<file path="src/rtl/thread_pc_sequencer_pkg.sv">
// Shared definitions for the per-thread PC sequencer: next-PC source
// selection and config address decoding helpers.
package thread_pc_sequencer_pkg;

    typedef enum logic [1:0] {
        SEL_HOLD   = 2'd0,
        SEL_REPLAY = 2'd1,
        SEL_JUMP   = 2'd2,
        SEL_INCR   = 2'd3
    } pc_sel_e;

    // Slot index relative to the base of the config window; only meaningful
    // when config_slot_hit() is true.
    function automatic logic [31:0] config_slot_offset(input logic [31:0] addr,
                                                       input logic [31:0] base);
        return addr - base;
    endfunction

    function automatic logic config_slot_hit(input logic [31:0] addr,
                                             input logic [31:0] base,
                                             input logic [31:0] count);
        return (addr >= base) && ((addr - base) < count);
    endfunction

endpackage

</file>
<file path="src/rtl/thread_round_robin_counter.sv">
// Mod-COUNT thread counter with synchronous reset; selects the thread whose
// PC is computed each cycle.
module thread_round_robin_counter #(
    parameter int unsigned COUNT = 8,
    parameter int unsigned WIDTH = 3
) (
    input  logic             clock,
    input  logic             reset,
    output logic [WIDTH-1:0] count
);

    always_ff @(posedge clock) begin
        if (reset) begin
            count <= '0;
        end else if (count == WIDTH'(COUNT - 1)) begin
            count <= '0;
        end else begin
            count <= count + WIDTH'(1);
        end
    end

endmodule

</file>
<file path="src/rtl/thread_pc_sequencer.sv">
// Per-thread program counter sequencer: round-robin thread selection, next-PC
// choice (hold / replay / jump / increment) and memory-mapped PC overwrite.
module thread_pc_sequencer
    import thread_pc_sequencer_pkg::*;
#(
    parameter int unsigned WORD_WIDTH         = 36,
    parameter int unsigned ADDR_WIDTH         = 10,
    parameter int unsigned PC_WIDTH           = 10,
    parameter int unsigned THREAD_COUNT       = 8,
    parameter int unsigned THREAD_COUNT_WIDTH = 3,
    parameter int unsigned START_PC           = 0,
    parameter int unsigned CONFIG_ADDR_BASE   = 0
) (
    input  logic                          clock,
    input  logic                          reset,
    input  logic                          config_wren,
    input  logic [ADDR_WIDTH-1:0]         config_addr,
    input  logic [WORD_WIDTH-1:0]         config_data,
    input  logic                          jump,
    input  logic [PC_WIDTH-1:0]           destination,
    input  logic                          io_ready,
    output logic [THREAD_COUNT_WIDTH-1:0] current_thread,
    output logic [PC_WIDTH-1:0]           pc_out,
    output logic [THREAD_COUNT_WIDTH-1:0] thread_out
);

    logic [THREAD_COUNT_WIDTH-1:0] tc;
    logic [PC_WIDTH-1:0]           pc_mem [THREAD_COUNT];
    logic                          hold   [THREAD_COUNT];

    pc_sel_e                       sel;
    logic [PC_WIDTH-1:0]           cur_pc;
    logic [PC_WIDTH-1:0]           next_pc;

    logic [31:0]                   cfg_offset;
    logic                          cfg_hit;
    logic [THREAD_COUNT_WIDTH-1:0] cfg_slot;
    logic                          unused_bits;

    thread_round_robin_counter #(
        .COUNT (THREAD_COUNT),
        .WIDTH (THREAD_COUNT_WIDTH)
    ) u_counter (
        .clock (clock),
        .reset (reset),
        .count (tc)
    );

    assign current_thread = tc;

    assign cfg_offset  = config_slot_offset(32'(config_addr), 32'(CONFIG_ADDR_BASE));
    assign cfg_hit     = config_wren &&
                         config_slot_hit(32'(config_addr), 32'(CONFIG_ADDR_BASE), 32'(THREAD_COUNT));
    assign cfg_slot    = cfg_offset[THREAD_COUNT_WIDTH-1:0];
    assign unused_bits = ^{cfg_offset[31:THREAD_COUNT_WIDTH], config_data[WORD_WIDTH-1:PC_WIDTH]};

    assign cur_pc = pc_mem[tc];

    always_comb begin
        sel = SEL_INCR;
        if (hold[tc]) begin
            sel = SEL_HOLD;
        end else if (!io_ready) begin
            sel = SEL_REPLAY;
        end else if (jump) begin
            sel = SEL_JUMP;
        end
    end

    always_comb begin
        next_pc = cur_pc + PC_WIDTH'(1);
        case (sel)
            SEL_HOLD, SEL_REPLAY: next_pc = cur_pc;
            SEL_JUMP:             next_pc = destination;
            default:              next_pc = cur_pc + PC_WIDTH'(1);
        endcase
    end

    // The config write comes after the issue update so that a same-cycle
    // write to the current thread wins over the issued value.
    always_ff @(posedge clock) begin
        if (reset) begin
            for (int unsigned i = 0; i < THREAD_COUNT; i++) begin
                pc_mem[i] <= PC_WIDTH'(START_PC);
                hold[i]   <= 1'b1;
            end
            pc_out     <= PC_WIDTH'(START_PC);
            thread_out <= '0;
        end else begin
            pc_mem[tc] <= next_pc;
            hold[tc]   <= 1'b0;
            pc_out     <= next_pc;
            thread_out <= tc;
            if (cfg_hit) begin
                pc_mem[cfg_slot] <= config_data[PC_WIDTH-1:0];
                hold[cfg_slot]   <= 1'b1;
            end
        end
    end

endmodule
</file>
<file path="config.mk">
export PLATFORM = ihp-sg13g2
export DESIGN_NAME = thread_pc_sequencer
export DESIGN_NICKNAME = d
export VERILOG_FILES = /design/src/rtl/thread_pc_sequencer_pkg.sv /design/src/rtl/thread_round_robin_counter.sv /design/src/rtl/thread_pc_sequencer.sv
export SDC_FILE = /design/constraint.sdc
export NUM_CORES = 1
export LEC_CHECK = 0
export ABC_AREA = 1
export BUFFER_PORTS_ARGS = -buffer_cell sg13g2_buf_4
export CORE_MARGIN = 24
export CORE_UTILIZATION = 40
export DETAILED_ROUTE_END_ITERATION = 8
export SETUP_SLACK_MARGIN = 0.15
export SKIP_CTS_REPAIR_TIMING = 1
export SLEW_MARGIN = 20
export SYNTH_ARGS = -nofsm -noshare
export SYNTH_HDL_FRONTEND = slang
export SYNTH_SLANG_ARGS = --single-unit
</file>
<file path="constraint.sdc">
create_clock -name clock -period 2.5 [get_ports clock]
set_input_delay 0.125 -clock clock [delete_from_list [all_inputs] [get_ports clock]]
set_output_delay 0.125 -clock clock [all_outputs]
set_load 0.02 [all_outputs]
</file>
# After elaboration in Yosys (flattened, before gate mapping)
# Memory sizes are Yosys's and may differ from the RTL's. A register that Yosys moved wholly into a read port is not among the register bits.
# Index checks and enable logic that the tools add are counted.
# classes
div_mod_pow	0
n_reduce_logical	8
n_addsub	2
n_lt_le_gt_ge	1
n_shift	0
n_bitwise	0
n_mul	0
eq_ne	3
muxes	24
# op_table
op	count
10-bit 2-to-1 mux	2
10-bit case mux with 2 select lines	1
10-bit OR reduction	2
3-bit 2-to-1 mux	6
1-bit 2-to-1 mux	13
10-bit by 1-bit adder with 10-bit output (second input constant)	1
10-bit by 4-bit less-than comparator with 1-bit output (second input constant)	1
2-bit 2-to-1 mux	2
2-bit OR reduction	2
3-bit by 1-bit adder with 3-bit output (second input constant)	1
3-bit equality test (second input constant)	1
2-bit by 1-bit equality test with 1-bit output (second input constant)	1
2-bit equality test (second input constant)	1
2-bit logical NOT	1
1-bit OR reduction	2
1-bit logical AND	1
# totals
register_bits	16
memories	2
latch_bits	0
word_cells	43
ramBits	88
rom_bits	0
output_inout_bits	16
inputBits	61
# memory_table
memory	words	word_bits	rd	rd_clocked_by_memory_dff	wr	line_no	text
pc_mem	8	10	1	1	8	thread_pc_sequencer.sv:28	logic [PC_WIDTH-1:0] pc_mem [THREAD_COUNT];
hold	8	1	1	1	8	thread_pc_sequencer.sv:29	logic hold [THREAD_COUNT];

# Logic depth before layout (Yosys ltp)
# Gate-level depths: netlist (run 1).
# logic_depth
word_depth	7
depth_mapped	16
ltp_nobuf	15

# Cells and area by module
# A second synthesis (run 1) with hierarchy kept.
# hier_totals
cells_unflattened	744
hier_area_um2	10338.5
# modules_own_cells
mod	instances	cells_each	seq_area_each_um2	area_each_um2
thread_pc_sequencer	1	729	4947.9	10084.5
thread_round_robin_counter	1	15	147.0	254.0

# Worst setup path before layout (run 1)
# Ideal clock, no wire load.
# synth_path
kind	reg-to-reg
start	register u_counter.count[1]
end	memory pc_mem[6][9]
arrival_time_ns	1.585
period_less_slack_ns	1.707
setup_slack_ns	0.793
setup_ns	0.122
n_path_buf	2
required_time_ns	2.378
stages_incl_launch_ff	17
path_cell_list	dfrbpq_1 buf_8 nand2_2 buf_4 nor2_2 nand2_2 o21ai_1 nor2_1 nand2_2 nand4_1 nor3_2 nand3_1 nand2b_1 nand3_1 nand2_2 nand2_1 nand3_1
# synth_rtl
item	line_no	text
start, declared	thread_round_robin_counter.sv:9	output logic [WIDTH-1:0] count
start signal, assigned	thread_round_robin_counter.sv:18	count <= count + WIDTH'(1);
end, declared	thread_pc_sequencer.sv:28	

==> impl_metrics.toml, run 1 <==
[yosys]
ys_types = 29
synthTopCellsByArea = "dfrbpq_1 49%, nand2_1 16%, nand3_1 7.1%"
yosysMostFrequentCell = "nand2_1"
netlist_instances = 749
synth_area_sq_um = 10400
netlist.area_leader.share_pct = 49.1
ys_ff_latch = 104
ys_seq_area_share_pct = 49.1
synth.avg_cell_area_sq_um = 13.9
synth_ff_type = "dfrbpq_1"
synth_common_cells = "229 x nand2_1, 104 x dfrbpq_1, 81 x nand3_1, 67 x inv_1"
yosysWarnings = 1
synth_area_leader_cell = "dfrbpq_1"

[timing]
clock_skew_ns = 0.00589
fin_tns_setup_ns = 0
rsz0062_at_grt = "false"
tightest_slew_ns = 0.342
max_freq_mhz = 460
drv_fanout = 1
setup_viol = 0
final-hold-violation-count = 0
layout_min_cycle_time_ns = 2.17
period_share_pct = 87.0
relSlewSlack_pct = 86.4
drv_slew = 0

[finish]
post-route-util_pct = 51.1
multi_input_area_sq_um = 4510
drive_gt1_share_pct = 11.3
finalNetCount = 995
area_delta_synth_final_pct = 22.7
seqCellArea_sq_um = 5100
antenna_cells = 0
fillers = 1483

[hold_path]
hold_depth = 3
hp-start = "destination[8]"
min_to = "pc_out[8]"
min_path_type = "primary input to flop"

[global_routing]
grt_max_degree = 17
grt_use_total_pct = 7.88
antenna_found_initial = 0
overflow = 0
grt_pass1_wl_mm = 38.6
grt_pass1_vias = 5321

[clock_network]
clock_latency_ns = 0.30
h-tree-depth = 4
numClockSinks = 104
path_clk_slew_ns = 0.03
numCtsBuffers = 17
clock-root-buffer = "buf_8"
cts_tree = "done"
clk_path_buf_depth = 2

[run_status]
violations = "fanout limit"
status = "finished, violations left"

[critical_path]
crit_chain = "inv_1 > nor2_1 > buf_2 > buf_2 > nand3_1 > nand3_1 > nor2_1 > nor2_2 > nand4_1 > nor3_2 > nand3_1 > nand2b_1 > nand3_1 > nand2_2 > buf_1 > nand2_1 > nand3_1"
arrival_ns = 2.36
max_stage_delay_ns = 0.25
crit_top_cell = "nand3_1"
worstReg2RegStart = "u_counter.count[1]"
critPathRequiredTime_ns = 2.69
endpoint_kind = "flop"
regToRegEndpoint = "pc_mem[5][8]"
worstSetupStartpointType = "flop"
worstSetupPathType = "flop to flop"
critPathLaunch = "u_counter.count[1]"
r2r_cells = 17
crit_path_max_fanout = 8
timing.reg2reg.setup_slack_ns = 0.33
crit_slowest_cell = "dfrbpq_2"

[placement]
place_congestion = 0.508
place_hpwl_mm = 19.7
io_buffers = 50

[die]
die_area_sq_um = 43700
die_h_um = 209
fp.dieW_um = 209
ioPinCount = 77
tap_cells = 0
floorplan.rows = 41
coreArea_sq_um = 24900
start_util_pct = 41.7

[route]
wl_per_cell_um = 27.7
firstDrtPassIters = 4
totalWireLength_mm = 26.0
ant_nets = 0
drc = 0
route.metal3.wl_mm = 12.0
viasPerCell = 5.79
vias = 5445
drtIter0Drc = 342
metal4RoutedLength_mm = 1.26
wl_metal2_mm = 12.8

[power_and_ir_drop]
ir_drop_mv = 11.1
pwr_density_cell_nw_per_um2 = 324
power.leakage_nw = 823

[run]
maxCapViolations = 0
==> cells in the final DEF (no fill, tap or decap), types with 4 or more instances in the layout <==
| master | Yosys | routed |
|---|---|---|
| dfrbpq_1 | 104 | 102 |
| nand2_1 | 229 | 226 |
| tiehi | 1 | 104 |
| nand3_1 | 81 | 81 |
| nor2b_1 | 9 | 9 |
| nor4_1 | 4 | 4 |
| a22oi_1 | 39 | 39 |
| a21oi_1 | 23 | 23 |
| buf_1 | 31 | 46 |
| nand2b_1 | 10 | 10 |
| inv_1 | 67 | 75 |
| nor3_1 | 10 | 10 |
| buf_4 | 1 | 50 |
| buf_16 | 0 | 16 |
| nand4_1 | 5 | 5 |
| nor2_2 | 7 | 7 |
| nor2_1 | 44 | 44 |
| buf_8 | 4 | 4 |
| nand2_2 | 13 | 16 |
| inv_2 | 4 | 4 |
| buf_2 | 5 | 4 |
| o21ai_1 | 44 | 44 |
==> power breakdown <==
group	internal (mW)	switching (mW)	total, mW
logic	0.106	0.232	0.339
registers	2.30	0.0166	2.31
clock network	0.969	0.508	1.48
total	3.37	0.757	4.13
==> sequential cells by signal, summed over array words and instances (netlist names) <==
name	count
pc_out	10
hold	8
thread_out	3
u_counter.count	3
pc_mem	80
==> stage by stage <==
stage	hold WS (ns)	total power, mW	setup WS, ns	std cells	area [sq um]
final	0.0290	4.13	0.325	940	12700
after global routing	0.000872	4.25	0.143	940	12700
after floorplan	0.253	2.51	0.793	852	11100
after detailed placement	0.293	2.65	0.239	904	11800
after CTS	-0.00228	4.13	0.227	929	12600
after global placement	0.291	2.65	0.285	904	11800
==> cell type report <==
| type | count | area share, % |
|---|---|---|
| Sequential cell | 104 | 40.0 |
| Clock inverter | 8 | 0.342 |
| Tie cell | 104 | 5.93 |
| Clock buffer | 17 | 5.88 |
| Inverter | 72 | 3.18 |
| Timing Repair Buffer | 104 | 9.29 |
| Multi-Input combinational cell | 531 | 35.4 |
==> logic make-up (layout without fill, tap and decap cells) <==
family / count (synthesis) / after routing / synth area share (%)
AOI/OAI and AO/OA: 112 / 112 / 10.7
other: 1 / 104 / 0.0699
and+or+nand+nor: 418 / 418 / 32.4
DFF: 104 / 104 / 49.1
xor gates and xnor gates: 1 / 1 / 0.140
buffers and inverters: 113 / 201 / 7.55
==> critical path: cells and delay by family, from the launching register on <==
family	cells	cell delay, ns
DFF	1	0.25
and+or+nand+nor	13	1.31
buffers and inverters	4	0.48
==> per-layer routing <==
metal / vias up / track usage, % / part of all wire, %
Metal1: 2787 / - / -
Metal2: 2470 / 18.8 / 49
Metal3: 181 / 13.2 / 46
Metal4: 7 / 0.0590 / 4.8
Metal5: - / 0 / 0.054
==> worst max path at each step <==
stage / to / slack, ns
floorplan: pc_mem[6][9] / 0.79
detailed placement: pc_mem[0][8] / 0.24
global route: pc_mem[5][8] / 0.14
CTS: pc_mem[0][8] / 0.23
global placement: pc_mem[2][4] / 0.28
finish: pc_mem[5][8] / 0.33
Note: power is estimated with default switching activity, not from simulation.
==> run 2, diff against run 1 <==
- CORE_ASPECT_RATIO: unset -> 0.7
- SYNTH_HIERARCHICAL: unset -> 1
==> impl_metrics.toml, run 2 <==
[power_and_ir_drop]
power.share.switching_pct = 17.8
p_int_mw = 3.36
pwr_density_cell_nw_per_um2 = 326
total_power_mw = 4.09
ir_drop_mv = 15.0
power.leakage_nw = 804
pwr-share-seq_pct = 56.5
clockPowerShare_pct = 36.0
combPwrFrac_pct = 7.4
p_switching_mw = 0.729

[finish]
largest_register = "pc_mem"
largest_register_ffs = 80
final_common_cell = "nand2_1"
finalNetCount = 979
antenna_cells = 0
seqCellArea_sq_um = 5090
area_delta_synth_final_pct = 21.5
layout_common_cells = "189 x nand2_1, 104 x dfrbpq_1, 104 x tiehi"
fillers = 1511
top_regs = "pc_mem x80, pc_out x10, hold x8"
drive_gt1_share_pct = 11.1
multi_input_area_sq_um = 4400

[die]
floorplan.rows = 34
die_h_um = 183
ioPinCount = 77
start_util_pct = 41.9
fp.dieW_um = 240
tap_cells = 0
coreArea_sq_um = 24700
die_area_sq_um = 43800

[critical_path]
endpoint_kind = "flop"
regToRegEndpoint = "pc_mem[1][9]"
critPathRequiredTime_ns = 2.68
r2r_cells = 15
crit_path_max_fanout = 8
timing.reg2reg.setup_slack_ns = 0.38
arrival_ns = 2.30
worstSetupPathType = "flop to flop"
worstReg2RegStart = "u_counter/count[0]"
worstSetupStartpointType = "flop"

[clock_network]
h-tree-depth = 4
clk_path_buf_depth = 2
numCtsBuffers = 17
clock-root-buffer = "buf_8"
clock_latency_ns = 0.30
cts_tree = "done"
path_clk_slew_ns = 0.03
numClockSinks = 104

[placement]
place_hpwl_mm = 18.4
place_congestion = 0.487
io_buffers = 50

[yosys]
synthTopCellsByArea = "dfrbpq_1 49%, nand2_1 13%, nand3_1 6.8%"
yosysWarnings = 4
yosysMostFrequentCell = "nand2_1"
synth.avg_cell_area_sq_um = 13.9
synth_ff_type = "dfrbpq_1"
synth_area_sq_um = 10300
synth_area_leader_cell = "dfrbpq_1"
ys_ff_latch = 104
ys_seq_area_share_pct = 49.3
netlist.area_leader.share_pct = 49.3
netlist_instances = 744
ys_types = 30
synth_common_cells = "189 x nand2_1, 104 x dfrbpq_1, 84 x inv_1, 77 x nand3_1, 52 x nor2_1"

[timing]
drv_fanout = 1
drv_slew = 0
tightest_slew_ns = 0.306
fin_tns_setup_ns = 0
max_freq_mhz = 472
setup_viol = 0
final-hold-violation-count = 0
layout_min_cycle_time_ns = 2.12
period_share_pct = 84.7
relSlewSlack_pct = 87.8
rsz0062_at_grt = "false"
clock_skew_ns = 0.00363

[route]
ant_nets = 0
totalWireLength_mm = 22.8
wl_metal2_mm = 10.8
wl_per_cell_um = 24.7
drtIter0Drc = 187
metal4RoutedLength_um = 459
firstDrtPassIters = 4
route.metal3.wl_mm = 11.6
viasPerCell = 5.52
vias = 5097
drc = 0

[run]
maxCapViolations = 0

[hold_path]
hp-start = "destination[0]"
hold_depth = 3
min_to = "pc_out[0]"
min_path_type = "primary input to flop"

[global_routing]
antenna_found_initial = 0
grt_use_total_pct = 7.13
grt_pass1_wl_mm = 35.7
grt_pass1_vias = 5345
grt_max_degree = 17
overflow = 0

[run_status]
status = "finished, violations left"
violations = "fanout limit"
[run 2: how the worst max path moves through the flow]
| stage | start | end | slack [ns] | cells past startpoint |
|---|---|---|---|---|
| floorplan | u_counter/count[2] | pc_mem[4][9] | 0.81 | 16 |
| finish | u_counter/count[0] | pc_mem[1][9] | 0.38 | 15 |
| global route | u_counter/count[0] | pc_mem[4][9] | 0.21 | 14 |
| global placement | u_counter/count[0] | pc_mem[1][5] | 0.38 | 13 |
| detailed placement | u_counter/count[0] | pc_mem[4][8] | 0.37 | 13 |
| CTS | u_counter/count[0] | pc_mem[6][9] | 0.34 | 14 |
[run 2: worst max-delay path, stage by stage, from the launching register on]
cell and delay [ns]:
dfrbpq_1 0.22, inv_2 0.10, buf_1 0.20, buf_1 0.22, buf_1 0.17, o21ai_1 0.09, a21oi_1 0.07, nor2_1 0.05
and4_1 0.12, nor3_2 0.16, nand3_1 0.17, nand2b_2 0.05, nand3_1 0.12, nand2_2 0.13, nand2_1 0.07, nand3_1 0.05
[run 2: logic make-up after synthesis]
group | after synthesis | synth area share [%]
DFF | 104 | 49.3
AOI/OAI and AO/OA | 125 | 12.0
other | 2 | 0.140
buffers and inverters | 126 | 8.02
xor gates and xnor gates | 1 | 0.140
and+or+nand+nor | 386 | 30.4
[run 2: layer usage]
| metal | vias to the layer above | part of all wire, % | GRT usage, % |
|---|---|---|---|
| Metal1 | 2755 | - | - |
| Metal2 | 2241 | 47 | 15.3 |
| Metal3 | 101 | 51 | 13.4 |
| Metal4 | 0 | 2.0 | 0.0198 |
| Metal5 | - | 0 | 0 |
[run 2: final cells by class]
cell class                 instances  share of cell area [%]
multi-input combinational        512                    35.0
clock inverter                     8                   0.347
sequential                       104                    40.5
clock buffer                      17                    5.96
timing repair buffer              90                    8.12
inverter                          89                    3.99
tie                              104                    6.01
[run 2: metrics by stage]
| stage | setup WS, ns | cell area (sq um) | std cells | utilization [%] | hold slack, ns |
|---|---|---|---|---|---|
| 2_1_floorplan | 0.806 | 11100 | 846 | - | 0.184 |
| 3_3_place_gp | 0.382 | 11800 | 899 | 47.7 | 0.292 |
| 6_report | 0.382 | 12600 | 924 | 50.9 | 0.0196 |
| 4_1_cts | 0.337 | 12600 | 924 | 50.9 | -0.00608 |
| 3_5_place_dp | 0.372 | 11800 | 899 | 47.7 | 0.292 |
| 5_1_grt | 0.212 | 12600 | 924 | 50.9 | 0.0215 |
[run 2: power by group through the flow]
stage	clock [mW]	combinational [mW]	sequential [mW]
global route	1.56	0.341	2.31
detailed placement	0	0.302	2.33
CTS	1.50	0.303	2.31
floorplan	0	0.175	2.34
global placement	0	0.300	2.33
finish	1.47	0.304	2.31
==> run 3, diff against run 2 <==
- clock period: 2.5 -> 1.7 ns (I/O delays scaled with it)
==> impl_metrics.toml, run 3 (synthesized netlist as in run 2, its figures left out) <==
[clock_network]
numClockSinks = 104
cts_tree = "done"
clock-root-buffer = "buf_8"
h-tree-depth = 4
path_clk_slew_ns = 0.03
numCtsBuffers = 17
clk_path_buf_depth = 2
clock_latency_ns = 0.30

[finish]
post-route-util_pct = 56.4
largest_register = "pc_mem"
fillers = 1426
top_regs = "pc_mem x80, pc_out x10, hold x8"
largest_register_ffs = 80
final_common_cell = "nand2_1"
drive_gt1_share_pct = 20.1
finalNetCount = 1076
layout_common_cells = "149 x nand2_1, 104 x tiehi, 101 x dfrbpq_1"
fin_area_sq_um = 13900
antenna_cells = 0
area_delta_synth_final_pct = 34.6

[timing]
final-hold-violation-count = 0
setup_viol = 55
relSlewSlack_pct = 75.6
clock_skew_ns = 0.00420
max_freq_mhz = 541
tightest_slew_ns = 0.612
period_share_pct = 109
layout_min_cycle_time_ns = 1.85
rsz0062_at_grt = "true"
fin_tns_setup_ns = -4.34
drv_slew = 0
setup_slack_ns = -0.147
drv_fanout = 1

[route]
viasPerCell = 5.32
firstDrtPassIters = 4
vias = 5469
drc = 0
drtIter0Drc = 211
wl_per_cell_um = 23.7
ant_nets = 0
totalWireLength_mm = 24.4

[power_and_ir_drop]
p_int_mw = 5.11
power.leakage_nw = 745
pwr_density_cell_nw_per_um2 = 448
power.share.switching_pct = 18.1
clockPowerShare_pct = 35.5
combPwrFrac_pct = 9.8
total_power_mw = 6.24
pwr-share-seq_pct = 54.6
p_switching_mw = 1.13
ir_drop_mv = 20.9

[placement]
place_hpwl_mm = 19.4
dpl-instance-area_sq_um = 12500
io_buffers = 50
place_congestion = 0.470

[die]
fp.dieW_um = 240
die_h_um = 183
die_area_sq_um = 43800
start_util_pct = 41.9
tap_cells = 0
coreArea_sq_um = 24700
floorplan.rows = 34
ioPinCount = 77

[global_routing]
use_metal2_pct = 16.3
grt_use_total_pct = 7.31
grt_pass1_wl_mm = 37.0
grt_pass1_vias = 5634
antenna_found_initial = 0
overflow = 0
metal3_usage_pct = 13.2
busiest_layer = "Metal2"
grt_util_metal4_pct = 0
grt_max_degree = 17

[critical_path]
worstSetupStartpointType = "flop"
worstSetupPathType = "flop to flop"
arrival_ns = 2.03
crit_path_max_fanout = 8
endpoint_kind = "flop"
critPathRequiredTime_ns = 1.88

[run_status]
violations = "fanout limit, setup timing"
status = "finished, violations left"

[run]
maxCapViolations = 0

[hold_path]
min_path_type = "primary input to flop"
run 3: changes by cell type in the layout (fill, tap and decap cells not counted), sizes merged:
| cell | previous run | this run |
|---|---|---|
| buf | 107 | 209 |
| dlygate4sd3 | 0 | 2 |
run 3: worst paths after layout:
check / from / end / slack, ns / cells after the start
max: u_counter/count[2] / pc_mem[5][8] / -0.15 / 17
min reg2reg: pc_mem[2][4] / pc_mem[2][4] / 0.30 / 2
min: reset / u_counter/count[2] / 0.004 / 4
max reg2reg: u_counter/count[2] / pc_mem[5][8] / -0.15 / 17
run 3: layer usage:
| layer | wire length [um] | part of all wire [%] | vias up |
|---|---|---|---|
| Metal4 | 384 | 1.6 | 0 |
| Metal2 | 12300 | 50 | 2445 |
| Metal3 | 11700 | 48 | 72 |
| Metal5 | 0 | 0 | - |
| Metal1 | - | - | 2952 |
run 3: final cells by class:
type | instances | area, sq um | area share (%)
multi-input cells | 512 | 4620 | 33.2
clock inverters | 8 | 43.5 | 0.313
inverters | 89 | 515 | 3.70
clock buffers | 24 | 800 | 5.75
flip-flops and latches | 104 | 5100 | 36.6
tie cells | 104 | 755 | 5.42
repair buffers | 187 | 2090 | 15.0
run 3: per-stage QoR:
step                worst slack, ns  instances  hold slack (ns)
floorplan                    0.0771        846            0.144
global placement             -0.113        958            0.280
detailed placement           -0.153        958            0.278
CTS                          -0.177        990          -0.0451
global route                 -0.253       1028          0.00743
finish                       -0.147       1028          0.00440
run 3: worst max-delay path: stages (launching register included):
cell and delay (ns):
dfrbpq_2 0.21, buf_1 0.08, nor2_2 0.10, buf_2 0.12, nand2_2 0.05, o21ai_1 0.12, nor2_2 0.05, nand2_2 0.04
nand4_1 0.12, buf_2 0.12, nor3_2 0.14, buf_2 0.12, nand2_2 0.05, nand2b_1 0.04, nand3_1 0.11, nand2_2 0.15
nand2_1 0.07, nand3_1 0.04
run 3: power by group through the flow:
stage | clock network [mW] | logic [mW] | registers [mW]
floorplan | 0 | 0.264 | 3.44
global placement | 0 | 0.534 | 3.44
detailed placement | 0 | 0.536 | 3.44
CTS | 2.26 | 0.539 | 3.40
global route | 2.35 | 0.672 | 3.41
finish | 2.22 | 0.613 | 3.41
